`src/rtl/arm_seq_if.sv`:
```
// Bundle of instruction/data memory handshakes and sequencer status outputs.
// The master modport is the sequencer side; the slave modport is the environment side.
interface arm_seq_if;
    logic [15:0] imem_data;
    logic        imem_ready;
    logic        dmem_ready;
    logic [15:0] imem_addr;
    logic [15:0] inst;
    logic [2:0]  state;
    logic [15:0] pc;
    logic        halted;
    logic [15:0] retired;

    modport master (
        input  imem_data, imem_ready, dmem_ready,
        output imem_addr, inst, state, pc, halted, retired
    );

    modport slave (
        output imem_data, imem_ready, dmem_ready,
        input  imem_addr, inst, state, pc, halted, retired
    );
endinterface

```
`src/rtl/arm_sequencer.sv`:
```
// Multi-cycle instruction sequencer: fetch, one or two execute phases, and an absorbing halt.
// Every output is a register or a decode of registered state.
module arm_sequencer #(
    parameter logic [15:0] RESET_PC = 16'h0000
) (
    input  logic       clk,
    input  logic       rst,
    arm_seq_if.master  bus
);

    // One-hot phase encoding seen by the ALU; HALT is all-zero.
    typedef enum logic [2:0] {
        S_HALT  = 3'b000,
        S_FETCH = 3'b001,
        S_EXEC1 = 3'b010,
        S_EXEC2 = 3'b100
    } state_t;

    localparam logic [3:0] OP_BRANCH = 4'b0000;
    localparam logic [3:0] OP_HALT   = 4'b0001;
    localparam logic [3:0] OP_LDR    = 4'b1110;

    state_t      state_q, state_d;
    logic [15:0] pc_q, pc_d;
    logic [15:0] inst_q, inst_d;
    logic [15:0] retired_q, retired_d;

    logic is_ldr, is_branch, is_halt;
    logic [15:0] branch_offset;

    assign is_ldr        = (inst_q[15:12] == OP_LDR);
    assign is_branch     = (inst_q[15:12] == OP_BRANCH);
    assign is_halt       = (inst_q[15:12] == OP_HALT);
    assign branch_offset = {{8{inst_q[7]}}, inst_q[7:0]};

    // NOTE: sequential state uses non-blocking assignments so every register
    // samples the pre-edge values computed by the combinational block.
    always_ff @(posedge clk) begin
        if (rst) begin
            state_q   <= S_FETCH;
            pc_q      <= RESET_PC;
            inst_q    <= 16'h0000;
            retired_q <= 16'h0000;
        end else begin
            state_q   <= state_d;
            pc_q      <= pc_d;
            inst_q    <= inst_d;
            retired_q <= retired_d;
        end
    end

    always_comb begin
        // NOTE: hold-by-default assignments first, so no path leaves a latch.
        state_d   = state_q;
        pc_d      = pc_q;
        inst_d    = inst_q;
        retired_d = retired_q;

        case (state_q)
            S_FETCH: begin
                if (bus.imem_ready) begin
                    inst_d  = bus.imem_data;
                    state_d = S_EXEC1;
                end
            end
            S_EXEC1: begin
                if (is_ldr) begin
                    state_d = S_EXEC2;
                end else if (is_halt) begin
                    state_d   = S_HALT;
                    retired_d = retired_q + 16'd1;
                end else if (is_branch) begin
                    pc_d      = pc_q + branch_offset;
                    retired_d = retired_q + 16'd1;
                    state_d   = S_FETCH;
                end else begin
                    pc_d      = pc_q + 16'd1;
                    retired_d = retired_q + 16'd1;
                    state_d   = S_FETCH;
                end
            end
            S_EXEC2: begin
                if (bus.dmem_ready) begin
                    pc_d      = pc_q + 16'd1;
                    retired_d = retired_q + 16'd1;
                    state_d   = S_FETCH;
                end
            end
            S_HALT: begin
                state_d = S_HALT;
            end
            default: begin
                // Illegal encodings recover to a fresh fetch.
                state_d = S_FETCH;
            end
        endcase
    end

    assign bus.imem_addr = pc_q;
    assign bus.pc        = pc_q;
    assign bus.inst      = inst_q;
    assign bus.state     = state_q;
    assign bus.retired   = retired_q;
    assign bus.halted    = (state_q == S_HALT);

endmodule

```
`src/flat_wrapper.sv`:
```
// flat-port wrapper written by rule: the top's interface ports become plain ports
module arm_sequencer_flat 
#(
    parameter logic [15:0] RESET_PC = 16'h0000
)
  (clk, rst, bus_imem_data, bus_imem_ready, bus_dmem_ready, bus_imem_addr, bus_inst, bus_state, bus_pc, bus_halted, bus_retired);
  arm_seq_if bus_i ();
  input  logic clk;
  input  logic rst;
  input wire logic [$bits(bus_i.imem_data)-1:0] bus_imem_data;
  input wire logic [$bits(bus_i.imem_ready)-1:0] bus_imem_ready;
  input wire logic [$bits(bus_i.dmem_ready)-1:0] bus_dmem_ready;
  output wire logic [$bits(bus_i.imem_addr)-1:0] bus_imem_addr;
  output wire logic [$bits(bus_i.inst)-1:0] bus_inst;
  output wire logic [$bits(bus_i.state)-1:0] bus_state;
  output wire logic [$bits(bus_i.pc)-1:0] bus_pc;
  output wire logic [$bits(bus_i.halted)-1:0] bus_halted;
  output wire logic [$bits(bus_i.retired)-1:0] bus_retired;
  assign bus_i.imem_data = bus_imem_data;
  assign bus_i.imem_ready = bus_imem_ready;
  assign bus_i.dmem_ready = bus_dmem_ready;
  assign bus_imem_addr = bus_i.imem_addr;
  assign bus_inst = bus_i.inst;
  assign bus_state = bus_i.state;
  assign bus_pc = bus_i.pc;
  assign bus_halted = bus_i.halted;
  assign bus_retired = bus_i.retired;
  arm_sequencer #(.RESET_PC(RESET_PC)) u_core (.clk(clk), .rst(rst), .bus(bus_i));
endmodule
```
`config.mk`:
```
export PLATFORM = asap7
export DESIGN_NAME = arm_sequencer_flat
export DESIGN_NICKNAME = d
export VERILOG_FILES = /design/src/rtl/arm_seq_if.sv /design/src/rtl/arm_sequencer.sv /design/src/flat_wrapper.sv
export SDC_FILE = /design/constraint.sdc
export NUM_CORES = 1
export LEC_CHECK = 0
export BUFFER_PORTS_ARGS = -buffer_cell BUFx3_ASAP7_75t_R
export CORE_MARGIN = 1.2
export CORE_UTILIZATION = 50
export CORNER = TC
export DETAILED_ROUTE_END_ITERATION = 6
export PLACE_DENSITY = 0.75
export SLEW_MARGIN = 30
export SYNTH_ARGS = -nofsm -noshare
export SYNTH_HDL_FRONTEND = slang
export SYNTH_SLANG_ARGS = --single-unit
```
`constraint.sdc`:
```
# times in ps, capacitances in fF
create_clock -name clk -period 810 [get_ports clk]
set_clock_uncertainty 15 [all_clocks]
set_input_delay 40.5 -clock clk [delete_from_list [all_inputs] [get_ports clk]]
set_output_delay 40.5 -clock clk [all_outputs]
set_load 5 [all_outputs]
```
==> results.sh, run 1 <==
export IMPL_multi_input_area_sq_um=31.20
export IMPL_cts_root_buf="BUFx2"
export IMPL_overflow=0
export IMPL_drt_wl_total_um=1107
export IMPL_ant_nets=0
export IMPL_endpoint_kind="flop"
export IMPL_netlist_instances=438
export IMPL_nets=531
export IMPL_numCtsBuffers=5
export IMPL_r2r_end="u_core.bus.imem_addr[8]"
export IMPL_fill_cells=530
export IMPL_core_rowCount=37
export IMPL_worstHoldEndpoint="u_core.bus.inst[8]"
export IMPL_status="complete, no violations"
export IMPL_min_delay_path_class="in -> reg"
export IMPL_tritoncts="done"
export IMPL_arrival_ps=448
export IMPL_fp_coreArea_sq_um=101.4
export IMPL_htreeDepth=2
export IMPL_io_pins=88
export IMPL_vias=4021
export IMPL_finalCritPeriodShare_pct=51.25
export IMPL_drv_cap=0
export IMPL_ys_seq_elements=51
export IMPL_dr_pass1_iters=4
export IMPL_timing_rr_start="u_core.bus.imem_addr[1]"
export IMPL_grt_max_degree=34
export IMPL_p_per_area_nw_per_um2=3148
export IMPL_grt_pass1_wl_um=1767
export IMPL_dp_hpwl_um=797.8
export IMPL_drv_slew=0
export IMPL_wl_per_cell_um=1.892
export IMPL_crit_required_ps=843
export IMPL_synth_fa_ha_area_share_pct=1.143
export IMPL_synth_cell_area_sq_um=52.31
export IMPL_worst_slew_pin_slew_ps=167.6
export IMPL_first_iter_violations=114
export IMPL_ys_warn_count=1
export IMPL_avgSynthCellArea_sq_um=0.1194
export IMPL_fin_crit_ps=415.2
export IMPL_final_common_cell="BUFx3"
export IMPL_mostFrequentLayoutCells="89 x BUFx3, 55 x INVx1, 51 x DFFHQNx1"
export IMPL_yosysSeqAreaShare_pct=28.43
export IMPL_crit_type="reg -> reg"
export IMPL_async_reset_ff_share_pct=0
export IMPL_synth_compound_area_share_pct=23.61
export IMPL_clockBufferDepth=2
export IMPL_reg2regPathDepth=9
export IMPL_vdd_drop_max_mv=1.331
export IMPL_syn_num_nets=459
export IMPL_tns_ps=0
export IMPL_rsz0062_at_grt="false"
export IMPL_area_growth_pct=17.14
export IMPL_min_from="bus_imem_data[8]"
export IMPL_drive_gt1_share_pct=46.97
export IMPL_first_global_vias=3874
export IMPL_relSlewSlack_pct=47.63
export IMPL_die_w_um=12.63
export IMPL_routed_via_density=6.874
export IMPL_clk_latency_ps=62
export IMPL_p_leak_nw=60.75
export IMPL_start_kind="flop"
export IMPL_synthDistinctLibCells=40
export IMPL_cts_sinks=51
export IMPL_dieArea_sq_um=159.5
export IMPL_synth_comb_area_leader="simple AND/OR/NAND/NOR gates"
export IMPL_critPathMaxFanout=6
export IMPL_seqCellArea_sq_um=14.87
export IMPL_timing_fmax_mhz=2409
export IMPL_setup_viol=0
export IMPL_grt_usage_pct=8.181
export IMPL_antenna_cells=0
export IMPL_min_path_cells=3
export IMPL_synthFlopType="DFFHQNx1"
export IMPL_timing_hold_ws_ps=4.323
export IMPL_cts_setup_buffers=0
export IMPL_drc=0
export IMPL_die_y_um=12.63
export IMPL_port_buffers=87
export IMPL_synthXorXnorAreaFrac_pct=8.584
export IMPL_path_clk_slew_ps=48
export IMPL_rrSetupSlack_ps=395
export IMPL_hold_violations=0
export IMPL_routabilityCongestion=0.5729
export IMPL_yosys_area_share_simple_pct=26.31
export IMPL_initial_core_util_pct=51.58
-- sequential cells by signal, indices dropped and copies added, names as in the netlist --
register / count
u_core.bus.imem_addr: 16
u_core.bus.inst: 16
u_core.bus.retired: 16
u_core.bus.state: 3
-- critical path, cell delays in order (launching register included) --
cell      delay (ps)
DFFHQNx1          78
INVx1             38
FAx1              39
MAJx2             40
OA221x2           36
OR3x1             35
AO22x1            38
XNOR2x2           33
AO221x1           23
OA211x2           26
-- report_power, final --
part / internal [mW] / switching, mW / total [mW]
combinational: 0.0321 / 0.0358 / 0.0679
sequential: 0.0808 / 0.00891 / 0.0897
clock: 0.00908 / 0.0262 / 0.0353
total: 0.122 / 0.0709 / 0.193
-- cell families (layout without fill, tap and decap cells) --
family | count (synthesis) | in the layout
AOI/OAI and AO/OA | 102 | 102
xor gates and xnor gates | 28 | 28
adders and majority gates | 4 | 4
buffers and inverters | 107 | 180
DFF | 51 | 51
and+or+nand+nor | 146 | 146
-- stage by stage --
stage / std cells / total power [mW] / setup WS [ps] / util (%) / cell area [sq um]
finish: 585 / 0.1929 / 394.8 / 60.42 / 61.28
global route: 585 / 0.1990 / 386.4 / 60.42 / 61.28
CTS: 579 / 0.1931 / 398.6 / 59.99 / 60.84
detailed placement: 550 / 0.1585 / 404.4 / 57.66 / 58.48
global placement: 550 / 0.1580 / 409.4 / 57.66 / 58.48
floorplan: 438 / 0.1475 / 393.9 / - / 52.31
-- per-layer routing --
layer / up-vias / global-route usage, % / routed length, um
M1: 1622 / - / -
M2: 2135 / 17.22 / 416
M3: 217 / 16.27 / 541
M4: 47 / 3.684 / 106
M5: 0 / 2.706 / 42
M6: 0 / 0 / 0
M7: - / 0 / 0
-- worst max-delay path by stage --
stage                       startpoint                 endpoint  slack, ps
3_3_place_gp   u_core.bus.imem_addr[1]  u_core.bus.imem_addr[8]        409
4_1_cts        u_core.bus.imem_addr[1]  u_core.bus.imem_addr[8]        399
3_5_place_dp   u_core.bus.imem_addr[1]  u_core.bus.imem_addr[8]        404
5_1_grt        u_core.bus.imem_addr[1]  u_core.bus.imem_addr[8]        386
6_report       u_core.bus.imem_addr[1]  u_core.bus.imem_addr[8]        395
2_1_floorplan  u_core.bus.imem_addr[1]  u_core.bus.imem_addr[8]        394
-- final cells by class --
type                            instances  share of cell area [%]
Timing Repair Buffer                  116                   15.92
Tap cell                               74                   3.521
Clock inverter                          2                  0.6424
Inverter                               56                   4.021
Sequential cell                        51                   24.27
Multi-Input combinational cell        280                   50.92
Clock buffer                            6                  0.7138
-- cells in the mapped netlist, types with 10 or more instances --
library cell | count | share of area (%)
NAND2x1 | 34 | 5.7
OA21x2 | 10 | 2.0
OR3x1 | 20 | 3.3
INVx1 | 55 | 4.6
OR2x2 | 13 | 2.2
AO21x1 | 23 | 3.8
NOR2x1 | 10 | 1.7
OAI21x1 | 12 | 2.7
DFFHQNx1 | 51 | 28
OA211x2 | 24 | 5.4
AND2x2 | 21 | 3.5
AND3x1 | 17 | 2.8
XNOR2x2 | 21 | 6.4
OR5x1 | 10 | 2.2
BUFx2 | 49 | 6.8
-- what timing repair did --
item / CTS / global route
endpoints found under the hold margin: 23 / 6
gates resized for setup: 0 / 0
hold buffers: 21 / 6
Power figures use the tool's default switching activity.
==> run 2: changes to the inputs <==
--- a/config.mk
+++ b/config.mk
@@ -5,12 +5,13 @@
 export SDC_FILE = /design/constraint.sdc
 export NUM_CORES = 1
 export LEC_CHECK = 0
+export ABC_AREA = 1
 export BUFFER_PORTS_ARGS = -buffer_cell BUFx3_ASAP7_75t_R
 export CORE_MARGIN = 1.2
 export CORE_UTILIZATION = 50
 export CORNER = TC
 export DETAILED_ROUTE_END_ITERATION = 6
-export PLACE_DENSITY = 0.75
+export PLACE_DENSITY = 0.77
 export SLEW_MARGIN = 30
 export SYNTH_ARGS = -nofsm -noshare
 export SYNTH_HDL_FRONTEND = slang
==> constraint.sdc (replaced) <==
# times in ps, capacitances in fF
create_clock -name clk -period 380 [get_ports clk]
set_clock_uncertainty 15 [all_clocks]
set_input_delay 19 -clock clk [delete_from_list [all_inputs] [get_ports clk]]
set_output_delay 19 -clock clk [all_outputs]
set_load 5 [all_outputs]
==> results.sh, run 2 <==
export IMPL_ys_seq_elements=51
export IMPL_start_kind="flop"
export IMPL_ant_nets=0
export IMPL_dr_pass1_iters=2
export IMPL_crit_chain="INVx1 -> FAx1 -> NOR3x1 -> OAI21x1 -> NOR2x1 -> AND2x2 -> OAI21x1 -> NAND2x1 -> AOI21x1"
export IMPL_clockBufferDepth=2
export IMPL_io_pins=88
export IMPL_port_buffers=87
export IMPL_vias=4555
export IMPL_syn_num_nets=553
export IMPL_cts_setup_buffers=0
export IMPL_die_w_um=13.45
export IMPL_first_iter_violations=60
export IMPL_yosysTopAreaCell="DFFHQNx1"
export IMPL_async_reset_ff_share_pct=0
export IMPL_setup_viol=0
export IMPL_netlist_instances=532
export IMPL_ys_top_cells_by_count="67 x INVx1, 59 x NAND2x1, 54 x NOR2x1"
export IMPL_wl_per_cell_um=1.708
export IMPL_p_leak_nw=70.97
export IMPL_mostFrequentLayoutCells="93 x BUFx3, 67 x INVx1, 59 x NAND2x1"
export IMPL_crit_required_ps=413
export IMPL_p_per_area_nw_per_um2=5516
export IMPL_min_delay_path_class="in -> reg"
export IMPL_tns_ps=0
export IMPL_rsz0062_at_grt="false"
export IMPL_dieArea_sq_um=180.9
export IMPL_grt_max_degree=25
export IMPL_endpoint_kind="flop"
export IMPL_max_stage_delay_ps=76
export IMPL_antenna_cells=0
export IMPL_utilization_pct=60.42
export IMPL_path_clk_slew_ps=28
export IMPL_drv_slew=0
export IMPL_drive_gt1_share_pct=42.86
export IMPL_drc=0
export IMPL_final_common_cell="BUFx3"
export IMPL_dp_hpwl_um=928.8
export IMPL_synthFlopType="DFFHQNx1"
export IMPL_tritoncts="done"
export IMPL_ys_warn_count=1
export IMPL_slowest_stage="DFFHQNx1"
export IMPL_routabilityCongestion=0.5583
export IMPL_yosysMostFrequentCell="INVx1"
export IMPL_htreeDepth=2
export IMPL_numCtsBuffers=5
export IMPL_first_global_vias=4416
export IMPL_vdd_drop_max_mv=2.811
export IMPL_die_y_um=13.45
export IMPL_fin_ws_ps=42.75
export IMPL_synth_area_top_cells="DFFHQNx1 24%, NAND2x1 8.5%, AOI21x1 8.2%"
export IMPL_grt_pass1_wl_um=2014
export IMPL_cts_sinks=51
export IMPL_nets=650
export IMPL_cts_root_buf="BUFx4"
export IMPL_yosysSeqAreaShare_pct=24.36
export IMPL_critPathMaxFanout=4
export IMPL_synth_cell_area_sq_um=61.05
export IMPL_crit_path_frequent_cell="OAI21x1"
export IMPL_overflow=0
export IMPL_worst_slew_pin_slew_ps=97.86
export IMPL_synth_top_area_share_pct=24.36
export IMPL_drv_cap=0
export IMPL_fin_crit_ps=337.3
export IMPL_finalCritPeriodShare_pct=88.75
export IMPL_hold_violations=0
export IMPL_core_rowCount=40
export IMPL_relSlewSlack_pct=69.42
export IMPL_initial_core_util_pct=51.56
export IMPL_fp_coreArea_sq_um=118.4
export IMPL_drt_wl_total_um=1213
export IMPL_clk_latency_ps=59
export IMPL_routed_via_density=6.415
export IMPL_grt_usage_pct=8.302
export IMPL_synthDistinctLibCells=33
export IMPL_cts_resized=0
export IMPL_placed_area_sq_um=68.02
export IMPL_final_cell_area_sq_um=71.53
export IMPL_avgSynthCellArea_sq_um=0.1147
export IMPL_dp_slack_ps=41.38
export IMPL_timing_fmax_mhz=2965
export IMPL_crit_type="reg -> reg"
export IMPL_area_growth_pct=17.17
export IMPL_status="complete, no violations"
export IMPL_fill_cells=604
export IMPL_arrival_ps=370
-- run 2: cell types whose count changed in the layout (fill, tap and decap cells not counted), sizes merged, moves of 17 or more --
cell / previous run / this run
NOR2: 11 / 59
AOI21: 7 / 43
NAND2: 34 / 64
INV: 57 / 81
OA21: 10 / 29
XOR2: 7 / 26
BUF: 122 / 139
OAI21: 12 / 29
-- run 2: cell families (layout without fill, tap and decap cells) --
logic type / count (synthesis) / in the layout / share of synthesized area (%)
AND/OR/NAND/NOR: 186 / 186 / 29.38
AO/OA/AOI/OAI: 140 / 140 / 25.34
buffers and inverters: 122 / 220 / 12.20
flip-flops: 51 / 51 / 24.36
XOR/XNOR: 31 / 31 / 8.168
adder cells (fa/ha/maj): 2 / 2 / 0.5493
-- run 2: timing repair --
item / CTS / global route
hold endpoints to repair: 37 / 0
hold buffers: 37 / 0
setup endpoints to repair: 0 / 0
-- run 2: cell type report --
type                       count  area, sq um  share of cell area (%)
sequential                    51        14.87                   20.79
clock buffer                   8       0.8165                   1.141
tap                           80        2.333                   3.261
multi-input combinational    359        38.72                   54.14
timing repair buffer         131        10.98                   15.35
inverter                      81        3.805                   5.320
-- run 2: path summary, 6_finish.rpt --
kind                           startpoint                        to  slack [ps]  cells past startpoint
setup / recovery  u_core.bus.imem_addr[1]  u_core.bus.imem_addr[14]          43                      9
hold reg to reg     u_core.bus.retired[9]     u_core.bus.retired[9]          43                      1
hold / removal          bus_imem_data[13]       u_core.bus.inst[13]           5                      4
setup reg to reg  u_core.bus.imem_addr[1]  u_core.bus.imem_addr[14]          43                      9
-- run 2: through the flow --
| stage | power [mW] | hold WS [ps] | instances |
|---|---|---|---|
| 4_1_cts | 0.3956 | 4.792 | 710 |
| 2_1_floorplan | 0.2868 | 23.40 | 532 |
| 3_5_place_dp | 0.3079 | 38.47 | 665 |
| 3_3_place_gp | 0.3068 | 38.41 | 665 |
| 6_report | 0.3946 | 5.152 | 710 |
| 5_1_grt | 0.4066 | 3.669 | 710 |
-- run 2: power by group --
part,switching [mW],internal (mW)
logic,0.0745,0.0552
clock network,0.0509,0.0362
registers,0.0104,0.167
-- run 2: worst max-delay path: cells and delay by family (launching register included) --
kind	cells	cell delay, ps
adder cells (fa/ha/maj)	1	56
buffers and inverters	1	35
AND/OR/NAND/NOR	4	90
AO/OA/AOI/OAI	3	53
flip-flops	1	76
-- run 2: layer usage --
layer	part of all wire (%)	wire, um	GRT usage, %
M2	38	459	18.35
M3	48	579	16.57
M4	11	131	3.187
M5	3.5	43	2.307
M6	0	0	0
M7	0	0	0
